`src/rtl/load_store_unit.sv`:
```
// Load/store unit: initiator side of the data-memory port.
// Accepts one request at a time from the pipeline, performs a single
// store strobe or a (possibly multi-cycle) load, and returns a response
// held stable until the pipeline accepts it.
module load_store_unit #(
    parameter int WIDTH        = 8,
    parameter int READ_LATENCY = 0
) (
    input  logic             clk,
    input  logic             reset_n,
    input  logic             req_valid,
    output logic             req_ready,
    input  logic             req_write,
    input  logic [WIDTH-1:0] req_address,
    input  logic [WIDTH-1:0] req_wdata,
    output logic             rsp_valid,
    input  logic             rsp_ready,
    output logic             rsp_write,
    output logic [WIDTH-1:0] rsp_rdata,
    output logic             memory_write_enable,
    output logic [WIDTH-1:0] address_rw,
    output logic [WIDTH-1:0] data_in,
    input  logic [WIDTH-1:0] data_out,
    output logic             busy
);

    // Counter only needs to reach READ_LATENCY; keep at least one bit.
    localparam int CNT_W = (READ_LATENCY > 0) ? $clog2(READ_LATENCY + 1) : 1;
    localparam logic [CNT_W-1:0] LAST = CNT_W'(READ_LATENCY);

    typedef enum logic [1:0] {
        IDLE,
        ACCESS,
        RESP
    } state_t;

    state_t           state;
    state_t           state_next;
    logic [WIDTH-1:0] addr_q;
    logic [WIDTH-1:0] wdata_q;
    logic             write_q;
    logic [WIDTH-1:0] rdata_q;
    logic [CNT_W-1:0] cnt;

    // Next-state selection: a store spends one cycle in ACCESS, a load
    // stays until the wait counter reaches the read latency.
    always_comb begin
        state_next = state;
        case (state)
            IDLE:    if (req_valid) state_next = ACCESS;
            ACCESS:  if (write_q || cnt == LAST) state_next = RESP;
            RESP:    if (rsp_ready) state_next = IDLE;
            default: state_next = IDLE;
        endcase
    end

    // State register.
    always_ff @(posedge clk or negedge reset_n) begin
        if (!reset_n) begin
            state <= IDLE;
        end else begin
            state <= state_next;
        end
    end

    // Request capture, load wait counter and read-data sampling.
    always_ff @(posedge clk or negedge reset_n) begin
        if (!reset_n) begin
            addr_q  <= '0;
            wdata_q <= '0;
            write_q <= 1'b0;
            rdata_q <= '0;
            cnt     <= '0;
        end else begin
            case (state)
                IDLE: begin
                    if (req_valid) begin
                        addr_q  <= req_address;
                        wdata_q <= req_wdata;
                        write_q <= req_write;
                        rdata_q <= '0;
                        cnt     <= '0;
                    end
                end
                ACCESS: begin
                    if (!write_q) begin
                        if (cnt == LAST) begin
                            rdata_q <= data_out;
                        end else begin
                            cnt <= cnt + CNT_W'(1);
                        end
                    end
                end
                default: ;
            endcase
        end
    end

    // The write strobe is decoded from state so that it falls as soon as
    // reset is asserted, without waiting for a clock edge.
    assign memory_write_enable = (state == ACCESS) && write_q;
    assign req_ready           = (state == IDLE);
    assign rsp_valid           = (state == RESP);
    assign busy                = (state != IDLE);
    assign address_rw          = addr_q;
    assign data_in             = wdata_q;
    assign rsp_write           = write_q;
    assign rsp_rdata           = rdata_q;

endmodule
```
`config.mk`:
```
export PLATFORM = ihp-sg13g2
export DESIGN_NAME = load_store_unit
export DESIGN_NICKNAME = d
export VERILOG_FILES = /design/src/rtl/load_store_unit.sv
export SDC_FILE = /design/constraint.sdc
export NUM_CORES = 1
export LEC_CHECK = 0
export ABC_AREA = 1
export BUFFER_PORTS_ARGS = -buffer_cell sg13g2_buf_4
export CORE_MARGIN = 24
export CORE_UTILIZATION = 42
export DETAILED_ROUTE_END_ITERATION = 16
export PLACE_DENSITY_LB_ADDON = 0.05
export SLEW_MARGIN = 20
export SYNTH_ARGS = -nofsm -noshare
export SYNTH_HDL_FRONTEND = slang
export SYNTH_SLANG_ARGS = --single-unit
```
`constraint.sdc`:
```
create_clock -name clk -period 0.8 [get_ports clk]
set_input_delay 0 -clock clk [delete_from_list [all_inputs] [get_ports clk]]
set_output_delay 0 -clock clk [all_outputs]
set_load 0.01 [all_outputs]
```
==> results of run 1 <==
## metrics by stage
step	hold slack [ns]	TNS, ns
final	0.004428	0
after global routing	0.006267	-0.2721
after CTS	0.0005449	0
after detailed placement	0.1772	0
after global placement	0.1663	0
after floorplan	0.09701	0
## final timing paths
kind / from / to / slack (ns) / cells past startpoint
min in group asynchronous: reset_n / state[0]$_DFFE_PN0P_ / 0.38 / 2
max in group asynchronous: reset_n / rsp_rdata[0]$_DFFE_PN0P_ / 0.14 / 3
max: state[0]$_DFFE_PN0P_ / address_rw[2]$_DFFE_PN0P_ / 0.007 / 5
max reg2reg: state[0]$_DFFE_PN0P_ / address_rw[2]$_DFFE_PN0P_ / 0.007 / 5
min: data_out[0] / rsp_rdata[0]$_DFFE_PN0P_ / 0.004 / 3
min reg2reg: data_in[3]$_DFFE_PN0P_ / data_in[3]$_DFFE_PN0P_ / 0.30 / 2
## sequential cells by signal (all words and copies together) (netlist names)
signal,count
address_rw,8
data_in,8
rsp_rdata,8
rsp_write,1
state,2
## power by group
part	switching, mW	internal [mW]
logic	0.899	1.18
clock network	0.272	0.235
registers	0.233	2.69
## cell usage after synthesis (all sizes together)
| master | count |
|---|---|
| dfrbpq | 27 |
| o21ai | 17 |
| nand2 | 27 |
| inv | 20 |
| nand4 | 8 |
| nor3 | 1 |
| buf | 8 |
| nand3 | 9 |
| nand2b | 1 |
| nor2 | 3 |
## critical path, stage by stage, from the launching register on
cell	delay [ns]
dfrbpq_2	0.19
nor2_2	0.07
nand2_2	0.10
buf_2	0.12
buf_4	0.09
o21ai_1	0.09
## area by class of cell
class,instances,area (sq um)
Sequential cell,27,1326
Fill cell,175,919.9
Timing Repair Buffer,104,1504
Multi-Input combinational cell,66,566.1
Clock inverter,1,5.443
Inverter,20,108.9
Clock buffer,5,72.58
## metal layers
layer   global-route usage [%]  routed length, um  share of wire [%]  up-vias
Metal1                       -                  -                  -      614
Metal3                   8.224               2228                 41       24
Metal2                   14.74               3094                 57      462
Metal5                       0                  0                  0        -
Metal4                       0                146                2.7        0
## what timing repair did
item | in CTS | in global routing
setup buffers | 0 | 4
endpoints found under the hold margin | 24 | 4
setup endpoints to repair | 0 | 19
hold buffers | 24 | 2
resized for setup | 0 | 11
## kinds of logic (layout without fill, tap and decap cells)
family / count (synthesis) / in the layout
AOI/OAI and AO/OA: 17 / 17
DFF: 27 / 27
and+or+nand+nor: 49 / 49
buffers and inverters: 28 / 130
==> metrics.txt, run 1 <==
n_taps 0; Die Span Y 118.1 um; worst skew pair latency 0.19 ns; largest net degree at the start of global routing 9; Routed Wire Length 5469 um; final hold violation count 0; simple-gate share of the synthesized area 19.96%; CTS tree done; vias in the first global route 1137; Wirelength per Cell 24.52 um; GR Overflow Total 0; worst-margin pin slew 0.2172 ns; clk sink count 27; IO Pins 58; synthesis-stage register bit count 27; top cell type's share of synthesized area 64.12%; Die Area 0.01394 sq mm; post-route insts no fill 223; commonest non-fill, non-tap cells in the layout buf_4 (64), nand2_1 (26), dlygate4sd3_1 (26); DR vias/cell 4.933; cell count after synthesis 121; DR pass1 iterations 4; Final Critical Period 0.7931 ns; Max Transition Viols Final 0; Syn Nets 150; data required time at the worst endpoint 0.86 ns; area growth from synthesis to layout 73.70%; leading area contributor after synthesis dfrbpq_1; chip width 118.1 um; post-place setup slack 0.02425 ns; Pwr Total 5.515 mW; synth unique cells 13; DP Area 0.002981 sq mm; placed cells 187; clock skew 0.001092 ns; leakage power 96.24 nW; total core area 0.004503 sq mm; fmax 1.261 GHz; combinational family with the most area after synthesis simple AND/OR/NAND/NOR gates; post-synthesis sequential area ratio 64.12%; mux share of post-synthesis cell area 0%; layout cell share with drive strength beyond 1 35.43%; total track usage 5.547%; pins over their fanout limit 0; unrepaired setup endpoints after global routing yes; vias 1100; Rows 17; post-DP HPWL 4174 um; most common cell after layout, fill and taps aside buf_4; Ys Warns 1; Layout Utilization 79.57%; Mean Syn Cell Area 17.05 sq um; worst ir drop on vdd 10.50 mV; status completed; crit path kind register to register; Startpoint Class register; Final setup viols 0; Netlist Area Pre-Place 0.002063 sq mm; Cell Pwr Density 1539 mW/mm^2; H-tree lvl count 2; critical path capture point type register; CTS root buf buf_4; Clock transition at path regs 0.05 ns; Routed Antenna Nets 0; Final #Nets 253; Slew headroom 91.34%; compound-gate portion of the synthesized area 7.476%; XOR/XNOR Fraction of Synth Area 0%; CP arrival 0.86 ns; Hold Path Class input pin to register; first-pass GRT wire length 8215 um; critical path peak fanout 8; largest cells by area after synthesis dfrbpq_1 (64%), nand2_1 (9.1%), o21ai_1 (7.5%); drt initial violations 54; diodes inserted 0; final worst slack 0.006892 ns; design area 0.003583 sq mm; # Max-Cap Violations 0; CTS max path bufs 2; initial antenna violation count 0; CTS Buf Count 5; Initial Util 45.81%; crit share post-route 99.14%; Routability Congestion 0.5334; Port Buffer Count 57; DRC violation count after routing 0
No activity file was read; power rests on OpenSTA's default activity.
==> run 2: changes to the inputs <==
--- a/config.mk
+++ b/config.mk
@@ -5,7 +5,6 @@
 export SDC_FILE = /design/constraint.sdc
 export NUM_CORES = 1
 export LEC_CHECK = 0
-export ABC_AREA = 1
 export BUFFER_PORTS_ARGS = -buffer_cell sg13g2_buf_4
 export CORE_MARGIN = 24
 export CORE_UTILIZATION = 42
==> run 2 against run 1 <==
Maximum frequency rose by 6.5%; highest routed layer unchanged; die area increased by 1.0%; sequential power is 2% higher; final cell count down 18%.
==> metrics.txt, run 2 <==
post-synthesis sequential area ratio 63.02% (was 64.12%); post-DP HPWL 3851 um (was 4174 um); Port Buffer Count 57 (unchanged); most common cell after layout, fill and taps aside buf_4 (unchanged); leading area contributor after synthesis dfrbpq_1 (unchanged); Routability Congestion 0.5361 (was 0.5334); Ys Warns 1 (unchanged); clk sink count 27 (unchanged); clock skew 0.004412 ns (was 0.001092 ns); worst-margin pin slew 0.2170 ns (was 0.2172 ns); combinational family with the most area after synthesis multiplexers (was simple AND/OR/NAND/NOR gates); largest cells by area after synthesis dfrbpq_1 (63%), mux2_1 (15%), and2_1 (4.3%) (was dfrbpq_1 (64%), nand2_1 (9.1%), o21ai_1 (7.5%)); total core area 0.004801 sq mm (was 0.004503 sq mm); DRC violation count after routing 0 (unchanged); first-pass GRT wire length 7365 um (was 8215 um); Syn Nets 122 (was 150); Rows 18 (was 17); diodes inserted 0 (unchanged); Initial Util 43.73% (was 45.81%); Hold Path Class input pin to register (unchanged); layout cell share with drive strength beyond 1 40.11% (was 35.43%); XOR/XNOR Fraction of Synth Area 0% (unchanged); final hold violation count 0 (unchanged); Routed Antenna Nets 0 (unchanged); Netlist Area Pre-Place 0.002099 sq mm (was 0.002063 sq mm); Die Area 0.01409 sq mm (was 0.01394 sq mm); drt initial violations 42 (was 54); Die Span Y 118.7 um (was 118.1 um); GR Overflow Total 0 (unchanged); area growth from synthesis to layout 59.03% (was 73.70%); IO Pins 58 (unchanged); Pwr Total 5.572 mW (was 5.515 mW); commonest non-fill, non-tap cells in the layout buf_4 (64), dfrbpq_1 (26), mux2_1 (17), dlygate4sd3_1 (17), inv_1 (12) (was buf_4 (64), nand2_1 (26), dlygate4sd3_1 (26)); crit share post-route 93.13% (was 99.14%); Startpoint Class register (unchanged); mux share of post-synthesis cell area 14.70% (was 0%); compound-gate portion of the synthesized area 8.198% (was 7.476%); H-tree lvl count 2 (unchanged); Final setup viols 0 (unchanged); Combinational Power Share 37.2% (was 37.7%); leakage power 123.4 nW (was 96.24 nW); data required time at the worst endpoint 0.87 ns (was 0.86 ns); Routed Wire Length 4882 um (was 5469 um); chip width 118.7 um (was 118.1 um); Final #Nets 212 (was 253); synth unique cells 14 (was 13); Cell Pwr Density 1669 mW/mm^2 (was 1539 mW/mm^2); vias in the first global route 1059 (was 1137); fmax 1.342 GHz (was 1.261 GHz); total track usage 4.926% (was 5.547%); synth cell count leaders dfrbpq_1 (27), mux2_1 (17), inv_1 (11) (was dfrbpq_1 (27), nand2_1 (26), inv_1 (20)); Slew headroom 91.35% (was 91.34%); worst skew pair latency 0.19 ns (about the same); Mean Syn Cell Area 22.57 sq um (was 17.05 sq um); Clock transition at path regs 0.05 ns (about the same); top cell type's share of synthesized area 63.02% (was 64.12%); CP arrival 0.81 ns (was 0.86 ns); # Max-Cap Violations 0 (unchanged); main flop type after synthesis dfrbpq_1 (unchanged); Final Critical Period 0.7450 ns (was 0.7931 ns); critical path capture point type register (unchanged); vias 917 (was 1100); initial antenna violation count 0 (unchanged); Layout Utilization 69.54% (was 79.57%); Seq pwr share 53.8% (was 53.1%); status completed (unchanged); crit path kind register to register (unchanged); internal power 4.251 mW (was 4.111 mW); DR pass1 iterations 4 (unchanged); synthesis-stage register bit count 27 (unchanged); largest net degree at the start of global routing 9 (unchanged); critical path peak fanout 8 (unchanged); n_taps 0 (unchanged); CTS root buf buf_4 (unchanged); pins over their fanout limit 0 (unchanged); unrepaired setup endpoints after global routing yes (unchanged); Psw 1.321 mW (was 1.404 mW); Max Transition Viols Final 0 (unchanged); CTS max path bufs 2 (unchanged); worst ir drop on vdd 8.873 mV (was 10.50 mV); DR vias/cell 5.038 (was 4.933); simple-gate share of the synthesized area 7.261% (was 19.96%); CTS tree done (unchanged); Clock power frac 9.0% (was 9.2%); switching share of power 23.71% (was 25.45%); cell count after synthesis 93 (was 121); most frequent cell after synthesis dfrbpq_1 (unchanged); Wirelength per Cell 26.82 um (was 24.52 um); CTS Buf Count 5 (unchanged); fill cell count 220 (was 175)
-- run 2: changes by cell type after synthesis, sizes merged, moves of 2 or more --
cell,delta
nor2b,+2
buf,-4
inv,-9
nand4,-8
o21ai,-9
nand2,-26
and2,+10
a22oi,+8
nand3,-9
mux2,+17
-- run 2: area by class of cell --
type / instances / area (sq um) / share of cell area (%)
multi-input combinational: 51 / 640.5 / 19.18
clock inverter: 1 / 5.443 / 0.1630
clock buffer: 5 / 72.58 / 2.174
timing repair buffer: 87 / 1236 / 37.01
inverter: 11 / 59.88 / 1.793
sequential: 27 / 1325 / 39.67
-- run 2: per-layer routing --
| layer | wire length, um | global-route usage [%] | vias up |
|---|---|---|---|
| Metal5 | 0 | 0 | - |
| Metal4 | 14 | 0 | 0 |
| Metal3 | 2281 | 8.423 | 4 |
| Metal2 | 2586 | 11.63 | 400 |
| Metal1 | - | - | 513 |
-- run 2: worst paths after layout --
path                                     startpoint                   endpoint  slack (ns)  depth (start not counted)
max                           rsp_write$_DFFE_PN0P_   rsp_rdata[1]$_DFFE_PN0P_        0.05                          3
min                                  req_address[5]  address_rw[5]$_DFFE_PN0P_       0.004                          2
max reg2reg                   rsp_write$_DFFE_PN0P_   rsp_rdata[1]$_DFFE_PN0P_        0.05                          3
min reg2reg                rsp_rdata[6]$_DFFE_PN0P_   rsp_rdata[6]$_DFFE_PN0P_        0.32                          2
max in group asynchronous                   reset_n  address_rw[7]$_DFFE_PN0P_        0.14                          3
min in group asynchronous                   reset_n   rsp_rdata[2]$_DFFE_PN0P_        0.38                          2
-- run 2: through the flow --
step           setup WS (ns)  cells  TNS [ns]  hold slack (ns)  instance area (sq um)
2_1_floorplan        0.01715     93         0          0.09701                   2099
3_3_place_gp         0.04004    158         0           0.1948                   2961
3_5_place_dp       -0.008363    158  -0.02093           0.1957                   2961
4_1_cts             0.007906    178         0        0.0009354                   3271
5_1_grt             -0.02108    182  -0.07702         0.002461                   3339
6_report             0.05496    182         0         0.003919                   3339
-- run 2: cell families after synthesis --
logic type,Yosys count
simple gates,17
mux,17
flops,27
buf+inv,15
compound gates,17
-- run 2: power by group through the flow --
stage	Combinational (mW)	Clock, mW	Sequential, mW
after floorplan	0.799	0	3.07
after global placement	2.00	0	3.00
after global routing	2.27	0.559	3.07
after detailed placement	2.03	0	3.02
final	2.08	0.499	3.00
after CTS	2.09	0.517	3.00
-- run 2: repair_timing --
item / 4_1_cts / 5_1_grt
pin swaps: 0 / 1
hold buffers: 14 / 3
endpoints found under the hold margin: 14 / 4
resized for setup: 2 / 4
setup endpoints to repair: 9 / 27
setup buffers: 0 / 1
-- run 2: worst max-delay path: stages (launching register included) --
cell and delay (ns):
dfrbpq_1 0.24, and2_1 0.22, a22oi_1 0.12, o21ai_1 0.05
==> run 3: changes to the inputs <==
--- a/config.mk
+++ b/config.mk
@@ -9,7 +9,7 @@
 export CORE_MARGIN = 24
 export CORE_UTILIZATION = 42
 export DETAILED_ROUTE_END_ITERATION = 16
-export PLACE_DENSITY_LB_ADDON = 0.05
+export PLACE_DENSITY = 0.76
 export SLEW_MARGIN = 20
 export SYNTH_ARGS = -nofsm -noshare
 export SYNTH_HDL_FRONTEND = slang
==> run 3 against run 2 <==
Combinational power grew 2%; global-route usage up 0.38 points; die area is the same; largest cell class unchanged; critical endpoint is now address_rw[5]$_DFFE_PN0P_; final cell count decreased by 0.55%; first-iteration DRC count shrank 14%; clock-buffer cell count did not move; highest routed layer unchanged.
==> metrics.txt, run 3 (same netlist as run 2, synthesis figures left out) <==
WL Metal4 36 um (was 14 um); Routed Antenna Nets 0 (unchanged); diodes inserted 0 (unchanged); worst-margin pin slew 0.2162 ns (was 0.2170 ns); IO Pins 58 (unchanged); chip width 118.7 um (unchanged); initial antenna violation count 0 (unchanged); DR pass1 iterations 4 (unchanged); DR vias/cell 5.326 (was 5.038); GR Overflow Total 0 (unchanged); Die Span Y 118.7 um (unchanged); crit path kind register to register (unchanged); data required time at the worst endpoint 0.87 ns (about the same); CTS max path bufs 2 (unchanged); most common cell after layout, fill and taps aside buf_4 (unchanged); post-place setup slack -0.01481 ns (was -0.008363 ns); clock skew 0.006744 ns (was 0.004412 ns); Initial Util 43.73% (unchanged); fmax 1.300 GHz (was 1.342 GHz); CTS root buf buf_4 (unchanged); Rows 18 (unchanged); Hold Path Class input pin to register (unchanged); largest net degree at the start of global routing 9 (unchanged); Wirelength per Cell 29.85 um (was 26.82 um); Clock transition at path regs 0.05 ns (about the same); final hold violation count 0 (unchanged); vias 964 (was 917); Cell Pwr Density 1700 mW/mm^2 (was 1669 mW/mm^2); commonest non-fill, non-tap cells in the layout buf_4 (66), dfrbpq_1 (25), mux2_1 (17) (was buf_4 (64), dfrbpq_1 (26), mux2_1 (17), dlygate4sd3_1 (17), inv_1 (12)); post-DP HPWL 4328 um (was 3851 um); Metal3 Wirelength 2220 um (was 2281 um); Layout Utilization 69.27% (was 69.54%); vias in the first global route 1034 (was 1059); DRC violation count after routing 0 (unchanged); Die Area 0.01409 sq mm (unchanged); Routed Wire Length 5402 um (was 4882 um); Final #Nets 211 (was 212); CP arrival 0.84 ns (was 0.81 ns); critical path capture point type register (unchanged); design area 0.003326 sq mm (was 0.003339 sq mm); total track usage 5.304% (was 4.926%); layout cell share with drive strength beyond 1 41.99% (was 40.11%); crit share post-route 96.14% (was 93.13%); drt initial violations 36 (was 42); Port Buffer Count 57 (unchanged); DP Area 0.002952 sq mm (was 0.002961 sq mm); status completed (unchanged); pins over their fanout limit 0 (unchanged); clk sink count 27 (unchanged); final worst slack 0.03089 ns (was 0.05496 ns); Startpoint Class register (unchanged); Routability Congestion 0.5218 (was 0.5361); total core area 0.004801 sq mm (unchanged); worst hold slack 0.01826 ns (was 0.003919 ns); critical path peak fanout 8 (unchanged); Max Transition Viols Final 0 (unchanged); Metal2 WL 3145 um (was 2586 um); area growth from synthesis to layout 58.43% (was 59.03%); Slew headroom 91.38% (was 91.35%); worst skew pair latency 0.19 ns (about the same); CTS Buf Count 5 (unchanged); worst ir drop on vdd 10.27 mV (was 8.873 mV); internal reg-to-reg setup slack 0.03 ns (was 0.05 ns); H-tree lvl count 2 (unchanged); first-pass GRT wire length 7653 um (was 7365 um); n_taps 0 (unchanged); Final Critical Period 0.7691 ns (was 0.7450 ns); fill cell count 200 (was 220); Final setup viols 0 (unchanged); leakage power 128.5 nW (was 123.4 nW); # Max-Cap Violations 0 (unchanged); CTS tree done (unchanged)
[run 3: cell types whose count changed in the layout (fill, tap and decap cells not counted)]
cell,before,now
buf_4,64,66
and2_1,10,9
and2_2,0,1
buf_2,3,2
buf_8,1,0
dfrbpq_1,26,25
dfrbpq_2,1,2
dlygate4sd3_1,17,16
nor2_1,3,2
nor2_2,1,2
[run 3: metrics by stage]
step	cells	total power, mW	setup TNS (ns)
floorplan	93	3.866	0
global placement	157	4.992	0
detailed placement	157	5.075	-0.03029
CTS	180	5.633	0
global route	181	5.920	-0.005213
finish	181	5.653	0
[run 3: final timing paths]
check,start,end,depth (start not counted)
worst max-delay path,state[0]$_DFFE_PN0P_,address_rw[5]$_DFFE_PN0P_,4
worst min-delay path,req_address[2],address_rw[2]$_DFFE_PN0P_,2
worst max register to register,state[0]$_DFFE_PN0P_,address_rw[5]$_DFFE_PN0P_,4
worst min register to register,address_rw[3]$_DFFE_PN0P_,address_rw[3]$_DFFE_PN0P_,1
max in group asynchronous,reset_n,address_rw[3]$_DFFE_PN0P_,3
min in group asynchronous,reset_n,data_in[3]$_DFFE_PN0P_,2
[run 3: report_power, final]
part / internal, mW / total, mW / switching [mW]
registers: 2.72 / 3.03 / 0.310
logic: 1.30 / 2.13 / 0.828
clock network: 0.235 / 0.496 / 0.261
total: 4.25 / 5.65 / 1.40
[run 3: timing repair]
| action | CTS | global route |
|---|---|---|
| endpoints found under the setup margin | 17 | 7 |
| endpoints found under the hold margin | 17 | 1 |
| gates resized for setup | 2 | 6 |
| pin swaps | 1 | 0 |
| hold buffers | 15 | 1 |
| cloned | 0 | 0 |
| setup buffers | 2 | 0 |
[run 3: final cells by class]
class / instances / area, sq um / share of cell area [%]
flip-flops and latches: 27 / 1326 / 39.88
repair buffers: 86 / 1216 / 36.55
multi-input cells: 51 / 645.9 / 19.42
clock buffers: 5 / 72.58 / 2.182
inverters: 11 / 59.88 / 1.800
clock inverters: 1 / 5.443 / 0.1637
[run 3: worst max-delay path: stages (launching register included)]
cell	delay, ns
dfrbpq_2	0.22
nor2_2	0.07
nand2_2	0.08
buf_4	0.12
mux2_1	0.15
[run 3: layer usage]
layer	share of wire (%)	global-route usage, %
Metal2	58	14.08
Metal3	41	7.887
Metal4	0.67	0
Metal5	0	0
